File: config.mk
export PLATFORM = ihp-sg13g2
export DESIGN_NAME = snax_exercise_job_sched_flat
export DESIGN_NICKNAME = d
export VERILOG_FILES = /design/src/rtl/snax_exercise_job_sched_pkg.sv /design/src/rtl/snax_exercise_job_sched_if.sv /design/src/rtl/snax_exercise_job_sched_rr_arb.sv /design/src/rtl/snax_exercise_job_sched.sv /design/src/flat_wrapper.sv
export SDC_FILE = /design/constraint.sdc
export NUM_CORES = 1
export LEC_CHECK = 0
export BUFFER_PORTS_ARGS = -buffer_cell sg13g2_buf_2
export CAP_MARGIN = 10
export CORE_MARGIN = 22
export CORE_UTILIZATION = 31
export CTS_BUF_LIST = sg13g2_buf_8 sg13g2_buf_16
export CTS_CLUSTER_SIZE = 5
export DETAILED_ROUTE_END_ITERATION = 10
export PLACE_DENSITY_LB_ADDON = 0.25
export SLEW_MARGIN = 20
export SYNTH_ARGS = -nofsm -noshare
export SYNTH_HDL_FRONTEND = slang
export SYNTH_SLANG_ARGS = --single-unit
File: constraint.sdc
create_clock -name clk_i -period 3.4 [get_ports clk_i]
set_clock_uncertainty 0.15 [all_clocks]
set_input_delay 0.68 -clock clk_i [delete_from_list [all_inputs] [get_ports clk_i]]
set_output_delay 0.68 -clock clk_i [all_outputs]
set_load 0.005 [all_outputs]
File: src/rtl/snax_exercise_job_sched_pkg.sv
// snax_exercise_sched_pkg: shared job record, scheduler states and CSR constants.
// job_t is sized for the default build (32-bit CSR data, two requesters).
package snax_exercise_sched_pkg;
  localparam int JobDataW = 32;
  localparam int JobReqs = 2;
  localparam int JobIdW = JobReqs > 1 ? $clog2(JobReqs) : 1;
  localparam logic [JobDataW-1:0] CsrStartValue = JobDataW'(1);
  typedef struct packed {
    logic [JobIdW-1:0] id;
    logic [JobDataW-1:0] upper;
    logic [JobDataW-1:0] lower;
    logic [JobDataW-1:0] len;
  } job_t;
  typedef enum logic [2:0] {IDLE, ISSUE, WAIT_START, WAIT_DONE, REPORT} sched_state_e;
endpackage

File: src/rtl/snax_exercise_job_sched_if.sv
// snax_exercise_job_sched_if: requester, CSR, accelerator, completion and status signals of the job scheduler.
// SNAX_EXERCISE_SCHED_STATS_EN adds the per-requester job and reject counters.
interface snax_exercise_job_sched_if #(
  parameter int RegDataWidth = 32,
  parameter int NumReq = 2,
  parameter int JobDepth = 4,
  parameter int IdWidth = (NumReq > 1) ? $clog2(NumReq) : 1
);
  logic [NumReq-1:0] req_valid, req_ready;
  logic [NumReq-1:0][RegDataWidth-1:0] req_upper, req_lower, req_len;
  logic [RegDataWidth-1:0] csr_upper, csr_lower, csr_len, csr_start;
  logic csr_valid, csr_ready, acc_busy;
  logic [RegDataWidth-1:0] acc_perf;
  logic done_valid, done_err;
  logic [IdWidth-1:0] done_id;
  logic [RegDataWidth-1:0] done_perf;
  logic [$clog2(JobDepth):0] fifo_count;
  logic sched_idle;
`ifdef SNAX_EXERCISE_SCHED_STATS_EN
  logic [NumReq-1:0][RegDataWidth-1:0] stat_jobs;
  logic [RegDataWidth-1:0] stat_rejects;
`endif
  modport slave (
    input req_valid, req_upper, req_lower, req_len, csr_ready, acc_busy, acc_perf,
    output req_ready, csr_upper, csr_lower, csr_len, csr_start, csr_valid,
    output done_valid, done_id, done_err, done_perf, fifo_count, sched_idle
`ifdef SNAX_EXERCISE_SCHED_STATS_EN
    , output stat_jobs, stat_rejects
`endif
  );
  modport master (
    output req_valid, req_upper, req_lower, req_len, csr_ready, acc_busy, acc_perf,
    input req_ready, csr_upper, csr_lower, csr_len, csr_start, csr_valid,
    input done_valid, done_id, done_err, done_perf, fifo_count, sched_idle
`ifdef SNAX_EXERCISE_SCHED_STATS_EN
    , input stat_jobs, stat_rejects
`endif
  );
endinterface

File: src/rtl/snax_exercise_job_sched_rr_arb.sv
// snax_exercise_rr_arb: round-robin grant of the first requester at or after the pointer.
module snax_exercise_rr_arb #(
  parameter int NumReq = 2,
  parameter int IdWidth = (NumReq > 1) ? $clog2(NumReq) : 1
) (
  input  logic clk,
  input  logic rst,
  input  logic [NumReq-1:0] req,
  input  logic en,
  output logic [NumReq-1:0] gnt,
  output logic [IdWidth-1:0] idx
);
  logic [IdWidth-1:0] ptr;
  // Scanning from the far end lets the closest requester after ptr overwrite the rest.
  always_comb begin
    gnt = '0;
    idx = '0;
    for (int k = NumReq - 1; k >= 0; k--)
      if (en && req[IdWidth'((int'(ptr) + k) % NumReq)]) begin
        gnt = '0;
        gnt[IdWidth'((int'(ptr) + k) % NumReq)] = 1'b1;
        idx = IdWidth'((int'(ptr) + k) % NumReq);
      end
  end
  always_ff @(posedge clk or posedge rst)
    if (rst) ptr <= '0;
    else if (|gnt) ptr <= IdWidth'((int'(idx) + 1) % NumReq);
endmodule

File: src/rtl/snax_exercise_job_sched.sv
// snax_exercise_job_sched: round-robin job intake, job FIFO and single-job CSR issue/complete sequencer.
// SNAX_EXERCISE_SCHED_STATS_EN adds completed-job and rejected-job counters.
module snax_exercise_job_sched
  import snax_exercise_sched_pkg::*;
#(
  parameter int RegDataWidth = JobDataW,
  parameter int NumReq = JobReqs,
  parameter int JobDepth = 4,
  parameter int IdWidth = (NumReq > 1) ? $clog2(NumReq) : 1
) (
  input logic clk_i,
  input logic rst_i,
  snax_exercise_job_sched_if.slave bus
);
  localparam int AddrW = $clog2(JobDepth);
  localparam int CntW = AddrW + 1;
  job_t mem [JobDepth];
  job_t job;
  logic [AddrW-1:0] wr_ptr, rd_ptr;
  logic [CntW-1:0] count;
  logic [NumReq-1:0] gnt;
  logic [IdWidth-1:0] gnt_idx;
  logic push, pop, full;
  sched_state_e state;
  assign full = count == CntW'(JobDepth);
  assign push = |gnt;
  assign pop = state == IDLE && count != '0;
  assign bus.req_ready = gnt;
  assign bus.fifo_count = count;
  assign bus.sched_idle = state == IDLE && count == '0;
  assign bus.csr_upper = job.upper[RegDataWidth-1:0];
  assign bus.csr_lower = job.lower[RegDataWidth-1:0];
  assign bus.csr_len = job.len[RegDataWidth-1:0];
  snax_exercise_rr_arb #(.NumReq(NumReq), .IdWidth(IdWidth)) u_arb (
    .clk(clk_i), .rst(rst_i), .req(bus.req_valid), .en(!full), .gnt(gnt), .idx(gnt_idx)
  );
  always_ff @(posedge clk_i)
    if (push) mem[wr_ptr] <= '{id: JobIdW'(gnt_idx), upper: JobDataW'(bus.req_upper[gnt_idx]),
                               lower: JobDataW'(bus.req_lower[gnt_idx]), len: JobDataW'(bus.req_len[gnt_idx])};
  always_ff @(posedge clk_i or posedge rst_i)
    if (rst_i) begin
      wr_ptr <= '0;
      rd_ptr <= '0;
      count <= '0;
    end else begin
      wr_ptr <= push ? wr_ptr + AddrW'(1) : wr_ptr;
      rd_ptr <= pop ? rd_ptr + AddrW'(1) : rd_ptr;
      count <= count + CntW'(push) - CntW'(pop);
    end
  always_ff @(posedge clk_i or posedge rst_i)
    if (rst_i) begin
      state <= IDLE;
      job <= '0;
      bus.csr_valid <= 1'b0;
      bus.csr_start <= '0;
      bus.done_valid <= 1'b0;
      bus.done_id <= '0;
      bus.done_err <= 1'b0;
      bus.done_perf <= '0;
    end else begin
      bus.done_valid <= 1'b0;
      case (state)
        IDLE: if (pop) begin
          job <= mem[rd_ptr];
          bus.csr_start <= CsrStartValue[RegDataWidth-1:0];
          // Zero-length jobs never reach the accelerator; they complete as rejects.
          if (mem[rd_ptr].len == '0) begin
            state <= REPORT;
            bus.done_valid <= 1'b1;
            bus.done_id <= IdWidth'(mem[rd_ptr].id);
            bus.done_err <= 1'b1;
            bus.done_perf <= '0;
          end else begin
            state <= ISSUE;
            bus.csr_valid <= 1'b1;
          end
        end
        ISSUE: if (bus.csr_ready) begin
          bus.csr_valid <= 1'b0;
          state <= WAIT_START;
        end
        WAIT_START: if (bus.acc_busy) state <= WAIT_DONE;
        WAIT_DONE: if (!bus.acc_busy) begin
          state <= REPORT;
          bus.done_valid <= 1'b1;
          bus.done_id <= IdWidth'(job.id);
          bus.done_err <= 1'b0;
          bus.done_perf <= bus.acc_perf;
        end
        default: state <= IDLE;
      endcase
    end
`ifdef SNAX_EXERCISE_SCHED_STATS_EN
  always_ff @(posedge clk_i or posedge rst_i)
    if (rst_i) begin
      bus.stat_jobs <= '0;
      bus.stat_rejects <= '0;
    end else if (state == REPORT) begin
      if (bus.done_err) bus.stat_rejects <= bus.stat_rejects + RegDataWidth'(1);
      else bus.stat_jobs[bus.done_id] <= bus.stat_jobs[bus.done_id] + RegDataWidth'(1);
    end
`endif
endmodule
File: src/flat_wrapper.sv
// flat-port wrapper written by rule: the top's interface ports become plain ports
module snax_exercise_job_sched_flat import snax_exercise_sched_pkg::*;
#(
  parameter int RegDataWidth = JobDataW,
  parameter int NumReq = JobReqs,
  parameter int JobDepth = 4,
  parameter int IdWidth = (NumReq > 1) ? $clog2(NumReq) : 1
)
  (clk_i, rst_i, bus_req_valid, bus_req_upper, bus_req_lower, bus_req_len, bus_csr_ready, bus_acc_busy, bus_acc_perf, bus_req_ready, bus_csr_upper, bus_csr_lower, bus_csr_len, bus_csr_start, bus_csr_valid, bus_done_valid, bus_done_id, bus_done_err, bus_done_perf, bus_fifo_count, bus_sched_idle);
  snax_exercise_job_sched_if #(.RegDataWidth(RegDataWidth), .NumReq(NumReq), .JobDepth(JobDepth), .IdWidth(IdWidth)) bus_i ();
  input logic clk_i;
  input logic rst_i;
  input wire logic [$bits(bus_i.req_valid)-1:0] bus_req_valid;
  input wire logic [$bits(bus_i.req_upper)-1:0] bus_req_upper;
  input wire logic [$bits(bus_i.req_lower)-1:0] bus_req_lower;
  input wire logic [$bits(bus_i.req_len)-1:0] bus_req_len;
  input wire logic [$bits(bus_i.csr_ready)-1:0] bus_csr_ready;
  input wire logic [$bits(bus_i.acc_busy)-1:0] bus_acc_busy;
  input wire logic [$bits(bus_i.acc_perf)-1:0] bus_acc_perf;
  output wire logic [$bits(bus_i.req_ready)-1:0] bus_req_ready;
  output wire logic [$bits(bus_i.csr_upper)-1:0] bus_csr_upper;
  output wire logic [$bits(bus_i.csr_lower)-1:0] bus_csr_lower;
  output wire logic [$bits(bus_i.csr_len)-1:0] bus_csr_len;
  output wire logic [$bits(bus_i.csr_start)-1:0] bus_csr_start;
  output wire logic [$bits(bus_i.csr_valid)-1:0] bus_csr_valid;
  output wire logic [$bits(bus_i.done_valid)-1:0] bus_done_valid;
  output wire logic [$bits(bus_i.done_id)-1:0] bus_done_id;
  output wire logic [$bits(bus_i.done_err)-1:0] bus_done_err;
  output wire logic [$bits(bus_i.done_perf)-1:0] bus_done_perf;
  output wire logic [$bits(bus_i.fifo_count)-1:0] bus_fifo_count;
  output wire logic [$bits(bus_i.sched_idle)-1:0] bus_sched_idle;
  assign bus_i.req_valid = bus_req_valid;
  assign bus_i.req_upper = bus_req_upper;
  assign bus_i.req_lower = bus_req_lower;
  assign bus_i.req_len = bus_req_len;
  assign bus_i.csr_ready = bus_csr_ready;
  assign bus_i.acc_busy = bus_acc_busy;
  assign bus_i.acc_perf = bus_acc_perf;
  assign bus_req_ready = bus_i.req_ready;
  assign bus_csr_upper = bus_i.csr_upper;
  assign bus_csr_lower = bus_i.csr_lower;
  assign bus_csr_len = bus_i.csr_len;
  assign bus_csr_start = bus_i.csr_start;
  assign bus_csr_valid = bus_i.csr_valid;
  assign bus_done_valid = bus_i.done_valid;
  assign bus_done_id = bus_i.done_id;
  assign bus_done_err = bus_i.done_err;
  assign bus_done_perf = bus_i.done_perf;
  assign bus_fifo_count = bus_i.fifo_count;
  assign bus_sched_idle = bus_i.sched_idle;
  snax_exercise_job_sched #(.RegDataWidth(RegDataWidth), .NumReq(NumReq), .JobDepth(JobDepth), .IdWidth(IdWidth)) u_core (.clk_i(clk_i), .rst_i(rst_i), .bus(bus_i));
endmodule
* Word-level counts from Yosys, hierarchy flattened
Memory sizes are Yosys's and may differ from the RTL's. Index checks and enable logic that the tools add are counted.
Cells by class: add/subtract/negate cells 6, $lt $le $gt $ge 5, equality and inequality tests 10, muxes and demuxes 46, reduce and logical (&&, ||, !) cells 18
Operators by type and width (number):
- 2-to-1 mux 32 bit | 9
- case mux 32 bit (2 select lines) | 1
- logical NOT 32 bit | 1
- 2-to-1 mux 1 bit | 22
- 2-to-1 mux 3 bit | 5
- case mux 3 bit (4 select lines) | 1
- AND reduction 4 bit | 3
- inequality test 2 bit (second input constant) | 5
- case mux 1 bit (2 select lines) | 4
- equality test 3 x 2 -> 1 bit (second input constant) | 2
- logical AND 1 bit | 6
- logical NOT 3 bit | 2
- less-than comparator 1 x 3 -> 1 bit (second input constant) | 2
- adder 2 x 1 -> 2 bit (second input constant) | 2
- 2-to-1 mux 2 bit | 2
- nonzero test 2 bit | 2
- adder 3 x 1 -> 3 bit | 1
- equality test 3 x 1 -> 1 bit (second input constant) | 1
- equality test 3 bit (second input constant) | 1
- nonzero test 3 bit | 1
- subtractor 3 x 1 -> 3 bit | 1
- adder 1 bit (second input constant) | 2
- demux 1 bit (select 1 bit) | 2
- >= comparator 1 bit (second input constant) | 2
- other kinds (5) | 5
Storage, ports and cells: register bits after elaboration 145, RAM bits 388, bits of input ports 230, output and inout bits 170, logic and storage cells 101, memories 1
Memories:
- u_core.mem | depth 4, width 97, read ports 1, clocked after Yosys merged registers in 0, write ports 1, RTL line snax_exercise_job_sched.sv:17 | job_t mem [JobDepth];

* Longest topological paths before layout
Gate-level depths: netlist of the first run.
depth in word-level cells 10, gate-level depth with buffers 11, mapped depth without buffers 6

* Cells and area by module
A second synthesis of the first run with hierarchy kept.
Unflattened totals: cell total of the unflattened synthesis 2169, area total of the unflattened synthesis 44037.2 µm²
Modules (own cells, without submodules):
- snax_exercise_job_sched | times used 1, cells an instance 2161, area each 43928.3 µm²
- snax_exercise_rr_arb | times used 1, cells an instance 8, area each 108.9 µm²

* Least setup slack after synthesis of the first run
OpenSTA, ideal clock, no wires.
path kind input port to output port, start input bus_req_valid[0], end output bus_req_ready[0], arrival 1.067 ns, required time 2.570 ns, setup slack 1.503 ns, stages on the path 5, path through nand2b_1 a21o_1 buf_2 inv_2 buf_1
On the way: longest elaborated chain between the ends 5
RTL lines:
- from (decl) | RTL line flat_wrapper.sv:13 | input wire logic [$bits(bus_i.req_valid)-1:0] bus_req_valid;
- 2-to-1 mux 1 bit (not written as such) (2 in a row) | RTL line snax_exercise_job_sched_rr_arb.sv:19 | if (en && req[IdWidth'((int'(ptr) + k) % NumReq)]) begin
- logical AND 1 bit | RTL line snax_exercise_job_sched_rr_arb.sv:19
- 2-to-1 mux 2 bit | RTL line snax_exercise_job_sched_rr_arb.sv:19
- 2-to-1 mux 2 bit * | RTL line snax_exercise_job_sched_rr_arb.sv:19
- to (decl) | RTL line flat_wrapper.sv:20 | output wire logic [$bits(bus_i.req_ready)-1:0] bus_req_ready;
Every way passes the cells marked *; elsewhere a longest branch is shown, timed or not. The select of a mux whose other input is x is not followed.

* Worst setup path in the final report of the first run
start register u_core.rd_ptr[0], end register, netlist name u_core.bus.done_err
On the way: longest elaborated chain between the ends 4
RTL lines:
- from (decl) | RTL line snax_exercise_job_sched.sv:19 | logic [AddrW-1:0] wr_ptr, rd_ptr;
- from (signal assigned) | RTL line snax_exercise_job_sched.sv:47 | rd_ptr <= pop ? rd_ptr + AddrW'(1) : rd_ptr;
- memory (4 x 97 bit)
- logical NOT 32 bit | RTL line snax_exercise_job_sched.sv:67 | if (mem[rd_ptr].len == '0) begin
- inequality test 2 bit (no source line)
- AND reduction 4 bit (no source line)
Every way passes these cells. A chain may end at the register's enable or synchronous reset.

==> out/results.ini, run 1 <==
[floorplan]
boundaryPins = 400
core_area_um2 = 143000
well_tap_count = 0
rows = 100
start_util_pct = 31.1
die_h_um = 423
die_x_um = 423
dieArea_um2 = 179000

[clock_network]
ctsResizeCount = 0
cts.htree.levels = 4
clock_latency_ns = 0.36
cts_hold_buf = 0
cts_setup_buffers = 0
cts_tree = done
clock_path_buffers = 3
path_clk_slew_ns = 0.02
cts_buffers = 124
root_buffer = buf_16
cts.sinks = 533

[worst_hold_path]
hp-class = reg2reg

[yosys]
synth_compound_area_share_pct = 11.6
synthMuxAreaShare_pct = 12.3
syn_inst = 2182
synth_xor_area_share_pct = 0.130
synth_area_per_cell_um2 = 20.5
ys.flop_type = dfrbpq_1
synth_comb_area_leader = multiplexers
yosys.area_share.simple_pct = 10.4
seq_area_frac_synth_pct = 58.5
yosysWarnings = 1
syn-cell-area_um2 = 44600
ys_types = 36
ys_ff_latch = 533

[drt]
drt-initial-drc-count = 518
viasPerCell = 5.71
firstDrtPassIters = 4
vias = 17600
route.detailed.drc = 0
wl_per_cell_um = 32.0
ant_nets = 0
wl_um = 98600

[global_route]
antenna_found_initial = 0
overflow = 0
grt_pass1_vias = 19000
grt_usage_pct = 7.02
grt_pass1_wl_um = 145000
grt_max_degree = 17

[power]
combPwrFrac_pct = 18.4
p_seq_share_pct = 46.5
p_sw_share_pct = 20.0
p_sw_w = 0.00441
power_frac_clock_pct = 35.1
p_leak_nw = 5830
p_int_w = 0.0177
ir_worst_vdd_uv = 10900
powerDensity_nw_per_um2 = 394

[setup_path]
rr_worst_depth = 9
endpoint_kind = flip-flop
rrSetupSlack_ns = 0.63
rr_endpoint = u_core.bus.done_err
crit_path_end = u_core.bus.done_err
worstSetupPathType = reg2reg
crit_fanout = 8
worst-endpoint-arrival_ns = 2.85
critical_path.startpoint_type = flip-flop
crit_required_ns = 3.48
crit_start = u_core.rd_ptr[0]
timing.rr.start = u_core.rd_ptr[0]

[placement]
gp_congestion = 0.535
place_inst = 2947
dpl.hpwl_um = 77800
port_buffers = 366

[timing]
hold_viol_final = 0
drv_fanout = 1
period_needed_ns = 2.77
fmax_ghz = 0.361
max_slew_margin_pct = 77.9
tightest_slew_ns = 0.554
finalMaxSlewViolations = 0
rsz0062_at_grt = no
fin_crit_sh_pct = 81.5
setup_viol = 0
fin_tns_setup_ns = 0

[layout]
fillCellCount = 8687
syn2layout_area_growth_pct = 25.6
antenna_cells = 0
final_common_cell = dfrbpq_1
drive_gt1_share_pct = 17.3
register_area_um2 = 26100
final_nets = 3303
layout_common_cells = 533 x dfrbpq_1, 388 x tiehi, 383 x buf_2, 325 x o21ai_1, 292 x nand2_1
final_cells = 3077
multiInputGateArea_um2 = 15300

[outcome]
violations = max-fanout violations
status = complete, but fails checks

[flow_run]
cap_violations = 0

power by group through the flow:
stage          clock network [W]  registers (W)  logic, W
2_1_floorplan                  0         0.0102   0.00328
4_1_cts                  0.00785         0.0103   0.00417
3_3_place_gp                   0         0.0103   0.00411
6_report                 0.00774         0.0103   0.00407
5_1_grt                  0.00811         0.0104   0.00445
3_5_place_dp                   0         0.0103   0.00416
Yosys cell counts, types with 2 or more instances:
library cell | instances | area share [%]
nor2_1 | 106 | 1.7
nand2_1 | 292 | 4.7
a21oi_1 | 197 | 4.0
dfrbpq_1 | 533 | 58
nor4_2 | 8 | 0.39
buf_4 | 10 | 0.33
nand2b_1 | 4 | 0.081
mux2_1 | 97 | 3.9
buf_2 | 89 | 1.8
nand4_1 | 2 | 0.049
inv_1 | 40 | 0.49
and3_1 | 96 | 2.7
nand3b_1 | 2 | 0.057
a221oi_1 | 2 | 0.065
xnor2_1 | 3 | 0.098
or2_1 | 5 | 0.10
and2_1 | 8 | 0.16
nor2b_1 | 2 | 0.041
a22oi_1 | 34 | 0.83
mux4_1 | 97 | 8.3
buf_16 | 11 | 1.1
buf_8 | 4 | 0.21
a21o_1 | 3 | 0.085
buf_1 | 194 | 3.2
nor3_1 | 6 | 0.12
o21ai_1 | 325 | 6.6
nand3_1 | 3 | 0.061
metrics by stage:
stage	setup slack [ns]	power, W	hold slack (ns)	area, um^2	util [%]
final	0.628	0.0221	0.121	56100	39.1
after global routing	0.342	0.0229	0.134	56100	39.1
after CTS	0.576	0.0223	0.125	56100	39.1
after detailed placement	0.480	0.0145	0.118	50200	35.0
after global placement	0.487	0.0144	0.116	50200	35.0
after floorplan	1.10	0.0135	0.104	47700	-
cell type report:
cell class | count | share of cell area [%]
multi-input cells | 1298 | 27.4
inverters | 41 | 0.404
clock buffers | 129 | 10.4
clock inverters | 1 | 0.0129
tie cells | 420 | 5.43
repair buffers | 655 | 9.81
flip-flops and latches | 533 | 46.6
worst max-delay path, stage by stage, from the launching register on:
cell and delay (ns):
dfrbpq_1 0.19, buf_1 0.32, buf_1 0.39, mux4_1 0.37
nor4_2 0.15, nand4_1 0.30, o21ai_1 0.16, buf_1 0.24
buf_1 0.23, a21o_1 0.15
sequential cells by signal (all words and copies together) (netlist names):
signal / flops
u_core.mem: 388
u_core.bus.csr_len: 32
u_core.bus.csr_lower: 32
u_core.bus.csr_upper: 32
u_core.bus.done_perf: 32
u_core.bus.fifo_count: 3
u_core.state: 3
u_core.rd_ptr: 2
u_core.wr_ptr: 2
u_core.bus.csr_start: 1
u_core.bus.csr_valid: 1
u_core.bus.done_err: 1
u_core.bus.done_id: 1
u_core.bus.done_valid: 1
u_core.job: 1
u_core.u_arb.ptr: 1
routing by layer:
| layer | GRT usage [%] | up-vias | wire length, um |
|---|---|---|---|
| Metal2 | 16.6 | 8029 | 52900 |
| Metal1 | - | 9414 | - |
| Metal4 | 0.0258 | 0 | 607 |
| Metal3 | 11.9 | 128 | 45000 |
| Metal5 | 0 | - | 0 |
cell families after synthesis:
logic type | after synthesis
other cells | 2
flops | 533
buf+inv | 349
simple gates | 538
xor+xnor | 4
mux | 195
compound gates | 561
worst min path at each step:
stage          depth (start not counted)         startpoint           endpoint  slack [ns]
2_1_floorplan                          1  u_core.mem[1][96]  u_core.mem[1][96]        0.10
3_3_place_gp                           1  u_core.mem[1][96]  u_core.mem[1][96]        0.12
3_5_place_dp                           1  u_core.mem[0][96]  u_core.mem[0][96]        0.12
4_1_cts                                1  u_core.mem[0][96]  u_core.mem[0][96]        0.12
5_1_grt                                1  u_core.mem[0][96]  u_core.mem[0][96]        0.13
6_report                               1  u_core.mem[2][96]  u_core.mem[2][96]        0.12
(Power assumes the default switching activity.)
==> inputs of run 2 (changes only) <==
--- a/config.mk
+++ b/config.mk
@@ -5,6 +5,7 @@
 export SDC_FILE = /design/constraint.sdc
 export NUM_CORES = 1
 export LEC_CHECK = 0
+export ABC_AREA = 1
 export BUFFER_PORTS_ARGS = -buffer_cell sg13g2_buf_2
 export CAP_MARGIN = 10
 export CORE_MARGIN = 22
==> constraint.sdc (replaced) <==
create_clock -name clk_i -period 2.5 [get_ports clk_i]
set_clock_uncertainty 0.15 [all_clocks]
set_input_delay 0.5 -clock clk_i [delete_from_list [all_inputs] [get_ports clk_i]]
set_output_delay 0.5 -clock clk_i [all_outputs]
set_load 0.005 [all_outputs]
==> run 2 against run 1 <==
Non-clock buffer count is 70 higher. The flow still finishes with violations (max-fanout violations). Largest power group unchanged. Sequential share of layout area is 1.6 points lower. Count of clock-buffer cells in the layout unchanged. Synthesized area grew 5.1%. Worst setup slack worse by 0.26 ns. Synthesized cell count is 32% higher. Critical path type unchanged. Cell count grew 21%. Utilization is 0.37 points lower. Sequential power increased by 28%. Combinational power rose by 55%.
==> out/results.ini, run 2 <==
[yosys]
synth.most_common_cell = dfrbpq_1  ; unchanged
syn_inst = 2876  ; was 2182
yosysTopAreaCellShare_pct = 55.6  ; was 58.5%
synth_top_area_cell = dfrbpq_1  ; unchanged
synth_common_cells = 533 x dfrbpq_1, 491 x nor2_1, 490 x a21oi_1, 301 x o21ai_1, 292 x buf_1  ; was 533 x dfrbpq_1, 325 x o21ai_1, 292 x nand2_1, 197 x a21oi_1, 194 x buf_1
synth_xor_area_share_pct = 0.247  ; was 0.130%
synth_compound_area_share_pct = 15.4  ; was 11.6%
synth_comb_area_leader = simple AND/OR/NAND/NOR gates  ; was multiplexers
synth_area_leaders = dfrbpq_1 56%, a21oi_1 9.5%, nor2_1 7.6%  ; was dfrbpq_1 58%, mux4_1 8.3%, o21ai_1 6.6%
seq_area_frac_synth_pct = 55.6  ; was 58.5%
synth_area_per_cell_um2 = 16.3  ; was 20.5 um^2
syn-cell-area_um2 = 46900  ; was 44600 um^2
yosysWarnings = 1  ; unchanged
synthMuxAreaShare_pct = 2.47  ; was 12.3%
ys_ff_latch = 533  ; unchanged
ys.flop_type = dfrbpq_1  ; unchanged
ys_types = 28  ; was 36
yosys.area_share.simple_pct = 16.7  ; was 10.4%

[drt]
wl_per_cell_um = 26.4  ; was 32.0 um
route.detailed.drc = 0  ; unchanged
firstDrtPassIters = 4  ; unchanged
dr_wl_metal3_um = 45900  ; was 45000 um
drt-metal2-wl_um = 52100  ; was 52900 um
vias = 19700  ; was 17600
route.metal4.wl_um = 232  ; was 607 um
wl_um = 98300  ; was 98600 um
drt-initial-drc-count = 614  ; was 518
viasPerCell = 5.28  ; was 5.71
ant_nets = 0  ; unchanged
topRoutingLayerUsed = Metal4  ; unchanged

[setup_path]
crit_path_end = u_core.mem[1][85]  ; was u_core.bus.done_err
rr_endpoint = u_core.mem[1][85]  ; was u_core.bus.done_err
rrSetupSlack_ns = 0.37  ; was 0.63 ns
endpoint_kind = flip-flop  ; unchanged
timing.rr.start = u_core.bus.fifo_count[1]  ; was u_core.rd_ptr[0]
worst-endpoint-arrival_ns = 2.18  ; was 2.85 ns
crit_slowest_cell = nor3_1  ; was buf_1
crit_required_ns = 2.55  ; was 3.48 ns
rr_worst_depth = 9  ; unchanged
cpMostUsedCell = buf_1  ; unchanged
worstSetupPathType = reg2reg  ; unchanged
crit_fanout = 8  ; unchanged
crit_start = u_core.bus.fifo_count[1]  ; was u_core.rd_ptr[0]
critical_path.startpoint_type = flip-flop  ; unchanged
cpPeakStageDelay_ns = 0.46  ; was 0.39 ns
path_cells = inv_1 > nand3b_1 > nand3_1 > nor3_1 > buf_4 > buf_2 > buf_1 > buf_1 > a21oi_1  ; was buf_1 > buf_1 > mux4_1 > nor4_2 > nand4_1 > o21ai_1 > buf_1 > buf_1 > a21o_1

[clock_network]
path_clk_slew_ns = 0.02  ; about the same
root_buffer = buf_16  ; unchanged
cts_hold_buf = 0  ; unchanged
cts_setup_buffers = 0  ; unchanged
clock_latency_ns = 0.36  ; about the same
clock_path_buffers = 3  ; unchanged
ctsResizeCount = 0  ; unchanged
cts.sinks = 533  ; unchanged
cts_buffers = 124  ; unchanged
cts_tree = done  ; unchanged
cts.htree.levels = 4  ; unchanged

[worst_hold_path]
hp-class = reg2reg  ; unchanged

[timing]
rsz0062_at_grt = no  ; unchanged
max_slew_margin_pct = 81.5  ; was 77.9%
fin_tns_setup_ns = 0  ; unchanged
period_needed_ns = 2.13  ; was 2.77 ns
hold_viol_final = 0  ; unchanged
fin_crit_sh_pct = 85.3  ; was 81.5%
whs_ns = 0.124  ; was 0.121 ns
drv_fanout = 1  ; unchanged
tightest_slew_ns = 0.465  ; was 0.554 ns
timing.final.ws_setup_ns = 0.366  ; was 0.628 ns
setup_viol = 0  ; unchanged
finalMaxSlewViolations = 0  ; unchanged
fmax_ghz = 0.469  ; was 0.361 GHz

[placement]
dpl.hpwl_um = 77500  ; was 77800 um
port_buffers = 366  ; unchanged
gp_congestion = 0.548  ; was 0.535
dp_slack_ns = -0.114  ; was 0.480 ns

[layout]
antenna_cells = 0  ; unchanged
layout_common_cells = 533 x dfrbpq_1, 491 x nor2_1, 490 x a21oi_1, 404 x buf_2, 388 x tiehi  ; was 533 x dfrbpq_1, 388 x tiehi, 383 x buf_2, 325 x o21ai_1, 292 x nand2_1
top_register = u_core.mem  ; unchanged
final_common_cell = dfrbpq_1  ; unchanged
fillCellCount = 9417  ; was 8687
drive_gt1_share_pct = 19.2  ; was 17.3%
final_nets = 3946  ; was 3303
largest_reg_flops = 388  ; unchanged
fin_util_pct = 38.8  ; was 39.1%
syn2layout_area_growth_pct = 23.8  ; was 25.6%

[flow_run]
cap_violations = 0  ; unchanged

[power]
ir_worst_vdd_uv = 21800  ; was 10900 uV
power_w = 0.0301  ; was 0.0221 W
p_leak_nw = 6080  ; was 5830 nW
powerDensity_nw_per_um2 = 518  ; was 394 nW/um^2

[floorplan]
dieArea_um2 = 188000  ; was 179000 um^2
core_area_um2 = 150000  ; was 143000 um^2
start_util_pct = 31.3  ; was 31.1%
die_x_um = 433  ; was 423 um
rows = 102  ; was 100
die_h_um = 433  ; was 423 um
boundaryPins = 400  ; unchanged
well_tap_count = 0  ; unchanged

[global_route]
grt_max_degree = 17  ; unchanged
grt_pass1_vias = 20700  ; was 19000
antenna_found_initial = 0  ; unchanged
grt_pass1_wl_um = 147000  ; was 145000 um
grt_usage_pct = 6.70  ; was 7.02%
overflow = 0  ; unchanged

[outcome]
violations = max-fanout violations  ; unchanged
status = complete, but fails checks  ; unchanged

[run 2: cell types whose count changed in the layout (fill, tap and decap cells not counted), sizes merged, moves of 70 or more]
cell / previous run / this run
a21oi: 197 / 492
and3: 96 / 0
buf: 784 / 854
mux4: 97 / 0
nand2b: 4 / 97
nand3: 3 / 95
nor2: 106 / 502
[run 2: cells by family after synthesis]
group | Yosys count
buffers and inverters | 520
XOR/XNOR | 8
multiplexers | 64
AO/OA/AOI/OAI | 795
AND/OR/NAND/NOR | 954
flip-flops | 533
other | 2
[run 2: worst min path at each step]
stage,slack (ns),end,from,cells past startpoint
floorplan,0.10,u_core.mem[1][96],u_core.mem[1][96],2
global placement,0.11,u_core.mem[0][96],u_core.mem[0][96],2
detailed placement,0.12,u_core.mem[2][96],u_core.mem[2][96],2
CTS,0.02,u_core.bus.done_perf[25],bus_acc_perf[25],3
global route,0.06,u_core.bus.done_perf[12],bus_acc_perf[12],3
finish,0.12,u_core.mem[2][96],u_core.mem[2][96],2
[run 2: worst max-delay path, delay by kind of cell, from the launching register on]
family | cells | cell delay (ns)
DFF | 1 | 0.22
AOI/OAI and AO/OA | 1 | 0.06
and+or+nand+nor | 3 | 0.80
buffers and inverters | 5 | 0.77
[run 2: area by class of cell]
type | instances | area (um^2) | share of cell area [%]
clock buffers | 129 | 5850 | 10.1
repair buffers | 725 | 6200 | 10.7
flip-flops and latches | 533 | 26100 | 44.9
tie cells | 420 | 3050 | 5.25
multi-input cells | 1821 | 16400 | 28.2
clock inverters | 1 | 7.26 | 0.0125
inverters | 91 | 526 | 0.906
[run 2: layer usage]
metal | global-route usage [%] | up-vias
Metal1 | - | 11000
Metal3 | 11.7 | 57
Metal4 | 0 | 0
Metal5 | 0 | -
Metal2 | 15.4 | 8617
[run 2: through the flow]
step,std cells,instance area [um^2]
6_report,3720,58100
5_1_grt,3720,58100
4_1_cts,3720,58100
3_5_place_dp,3590,52200
3_3_place_gp,3589,52200
2_1_floorplan,3294,50000
[run 2: where the power goes]
part	internal, W	switching, W	total (W)
sequential	0.0129	0.000340	0.0132
clock	0.00746	0.00308	0.0105
combinational	0.00238	0.00391	0.00629
==> inputs of run 3 (changes only) <==
--- a/config.mk
+++ b/config.mk
@@ -5,12 +5,14 @@
 export SDC_FILE = /design/constraint.sdc
 export NUM_CORES = 1
 export LEC_CHECK = 0
-export ABC_AREA = 1
+export ABC_AREA = 0
 export BUFFER_PORTS_ARGS = -buffer_cell sg13g2_buf_2
 export CAP_MARGIN = 10
+export CORE_ASPECT_RATIO = 0.5
 export CORE_MARGIN = 22
 export CORE_UTILIZATION = 31
 export CTS_BUF_LIST = sg13g2_buf_8 sg13g2_buf_16
+export CTS_CLUSTER_DIAMETER = 40
 export CTS_CLUSTER_SIZE = 5
 export DETAILED_ROUTE_END_ITERATION = 10
 export PLACE_DENSITY_LB_ADDON = 0.25
==> run 3 against run 2 <==
Combinational power shrank 11%. Worst setup slack got worse by 0.20 ns. Die area decreased by 3.3%. Sequential share of layout area is 0.41 points lower. Final area is 0.91% higher. Fmax fell by 8.5%. Largest power group is now the clock network. Count of clock-buffer cells in the layout rose by 49. Power is 12% higher. Wire length fell by 3.2%. The flow still finishes with violations (max-fanout violations). Via count is 8.5% lower.
==> out/results.ini, run 3 (synthesized netlist as in run 1, its figures left out) <==
[drt]
wl_um = 95100  ; was 98300 um
viasPerCell = 5.67  ; was 5.28
ant_nets = 0  ; unchanged
vias = 18000  ; was 19700
wl_per_cell_um = 30.0  ; was 26.4 um
route.detailed.drc = 0  ; unchanged
firstDrtPassIters = 4  ; unchanged
drt-initial-drc-count = 663  ; was 614

[setup_path]
worst-endpoint-arrival_ns = 2.44  ; was 2.18 ns
crit_required_ns = 2.61  ; was 2.55 ns
worstSetupPathType = reg2reg  ; unchanged
rr_endpoint = u_core.bus.done_perf[28]  ; was u_core.mem[1][85]
crit_fanout = 8  ; unchanged
path_cells = buf_4 > buf_2 > mux4_1 > nor4_2 > nand4_1 > buf_1 > o21ai_1 > buf_8 > buf_4 > buf_1 > o21ai_1  ; was inv_1 > nand3b_1 > nand3_1 > nor3_1 > buf_4 > buf_2 > buf_1 > buf_1 > a21oi_1
crit_slowest_cell = mux4_1  ; was nor3_1
rr_worst_depth = 11  ; was 9
rrSetupSlack_ns = 0.17  ; was 0.37 ns
endpoint_kind = flip-flop  ; unchanged
timing.rr.start = u_core.rd_ptr[0]  ; was u_core.bus.fifo_count[1]
critical_path.startpoint_type = flip-flop  ; unchanged
cpPeakStageDelay_ns = 0.37  ; was 0.46 ns

[timing]
fin_crit_sh_pct = 93.3  ; was 85.3%
whs_ns = 0.124  ; about the same
tightest_slew_ns = 0.431  ; was 0.465 ns
fmax_ghz = 0.429  ; was 0.469 GHz
fin_tns_setup_ns = 0  ; unchanged
finalMaxSlewViolations = 0  ; unchanged
period_needed_ns = 2.33  ; was 2.13 ns
rsz0062_at_grt = no  ; unchanged
drv_fanout = 1  ; unchanged
hold_viol_final = 0  ; unchanged
setup_viol = 0  ; unchanged
max_slew_margin_pct = 82.8  ; was 81.5%

[placement]
port_buffers = 366  ; unchanged
post_dp_cell_area_um2 = 50400  ; was 52200 um^2
gp_congestion = 0.459  ; was 0.548
dpl.hpwl_um = 74500  ; was 77500 um

[layout]
syn2layout_area_growth_pct = 31.3  ; was 23.8%
largest_reg_flops = 388  ; unchanged
drive_gt1_share_pct = 19.0  ; was 19.2%
top_register = u_core.mem  ; unchanged
antenna_cells = 0  ; unchanged
fin_area_um2 = 58600  ; was 58100 um^2
final_common_cell = dfrbpq_1  ; unchanged
layout_common_cells = 533 x dfrbpq_1, 391 x buf_2, 388 x tiehi, 325 x o21ai_1, 292 x nand2_1  ; was 533 x dfrbpq_1, 491 x nor2_1, 490 x a21oi_1, 404 x buf_2, 388 x tiehi
final_nets = 3360  ; was 3946

[outcome]
violations = max-fanout violations  ; unchanged
status = complete, but fails checks  ; unchanged

[floorplan]
well_tap_count = 0  ; unchanged
core_area_um2 = 142000  ; was 150000 um^2
dieArea_um2 = 181000  ; was 188000 um^2
boundaryPins = 400  ; unchanged
start_util_pct = 31.5  ; was 31.3%
die_x_um = 581  ; was 433 um
rows = 70  ; was 102
die_h_um = 312  ; was 433 um

[global_route]
grt_pass1_wl_um = 142000  ; was 147000 um
antenna_found_initial = 0  ; unchanged
overflow = 0  ; unchanged
grt_pass1_vias = 19000  ; was 20700
grt_max_degree = 17  ; unchanged
grt_usage_pct = 6.61  ; was 6.70%

[clock_network]
cts_buffers = 164  ; was 124
path_clk_slew_ns = 0.02  ; about the same
clock_latency_ns = 0.38  ; was 0.36 ns
clock_path_buffers = 4  ; was 3
root_buffer = buf_16  ; unchanged
cts.sinks = 533  ; unchanged
cts.htree.levels = 5  ; was 4
cts_tree = done  ; unchanged

[worst_hold_path]
hp-class = reg2reg  ; unchanged
holdPathEnd = u_core.mem[2][96]  ; unchanged
worstHoldPathCells = 1  ; was 2
hold_start = u_core.mem[2][96]  ; unchanged

[power]
p_leak_nw = 5640  ; was 6080 nW
powerDensity_nw_per_um2 = 573  ; was 518 nW/um^2
ir_worst_vdd_uv = 8130  ; was 21800 uV

[flow_run]
cap_violations = 0  ; unchanged

[run 3: cell count changes in the layout (fill, tap and decap cells not counted), sizes merged, moves of 44 or more]
cell    previous run  this run
nor2             502       106
a21oi            492       197
mux4               0        97
and3               0        96
nand2b            97         4
nand3             95         3
nand2            248       292
[run 3: worst max-delay path: cells and delay by family, from the launching register on]
family / cells / cell delay [ns]
AOI/OAI and AO/OA: 2 / 0.27
buffers and inverters: 6 / 0.93
and+or+nand+nor: 2 / 0.31
muxes: 1 / 0.37
DFF: 1 / 0.18
[run 3: power breakdown]
part,internal (W),switching (W)
clock,0.0103,0.00371
combinational,0.00318,0.00240
sequential,0.0134,0.000523
[run 3: stage by stage]
stage          total power [W]  setup WS, ns  util (%)  std cells
2_1_floorplan           0.0183         0.380         -       2600
3_3_place_gp            0.0196         0.195      35.5       2960
3_5_place_dp            0.0197        0.0396      35.5       2963
4_1_cts                 0.0338        0.0606      41.3       3170
5_1_grt                 0.0347        0.0535      41.3       3171
6_report                0.0336         0.168      41.3       3171
[run 3: repair_timing]
item / CTS / global route
hold buffers: 0 / 0
setup buffers: 0 / 1
hold endpoints to repair: 0 / 0
gates resized for setup: 0 / 1
endpoints found under the setup margin: 0 / 8
[run 3: cell type report]
cell class / count / area [um^2]
clock buffers: 178 / 8050
multi-input cells: 1298 / 15300
fillers: 8418 / 83200
tie cells: 420 / 3050
flip-flops and latches: 533 / 26100
inverters: 41 / 227
clock inverters: 29 / 176
repair buffers: 672 / 5680
[run 3: routing by layer]
| metal | routed length [um] | up-vias | global-route usage, % |
|---|---|---|---|
| Metal1 | - | 9551 | - |
| Metal5 | 0 | - | 0 |
| Metal2 | 58200 | 8300 | 18.0 |
| Metal3 | 35700 | 133 | 9.34 |
| Metal4 | 1170 | 0 | 0 |
[run 3: how the worst max path moves through the flow]
stage / start / end / slack [ns] / cells after the start
floorplan: rst_i / u_core.bus.csr_len[0] / 0.38 / 1
detailed placement: u_core.rd_ptr[1] / u_core.bus.done_perf[28] / 0.04 / 9
CTS: u_core.rd_ptr[1] / u_core.bus.done_perf[28] / 0.06 / 9
global placement: u_core.rd_ptr[1] / u_core.bus.done_perf[23] / 0.20 / 8
global route: u_core.rd_ptr[0] / u_core.bus.done_perf[15] / 0.05 / 11
finish: u_core.rd_ptr[0] / u_core.bus.done_perf[28] / 0.17 / 11
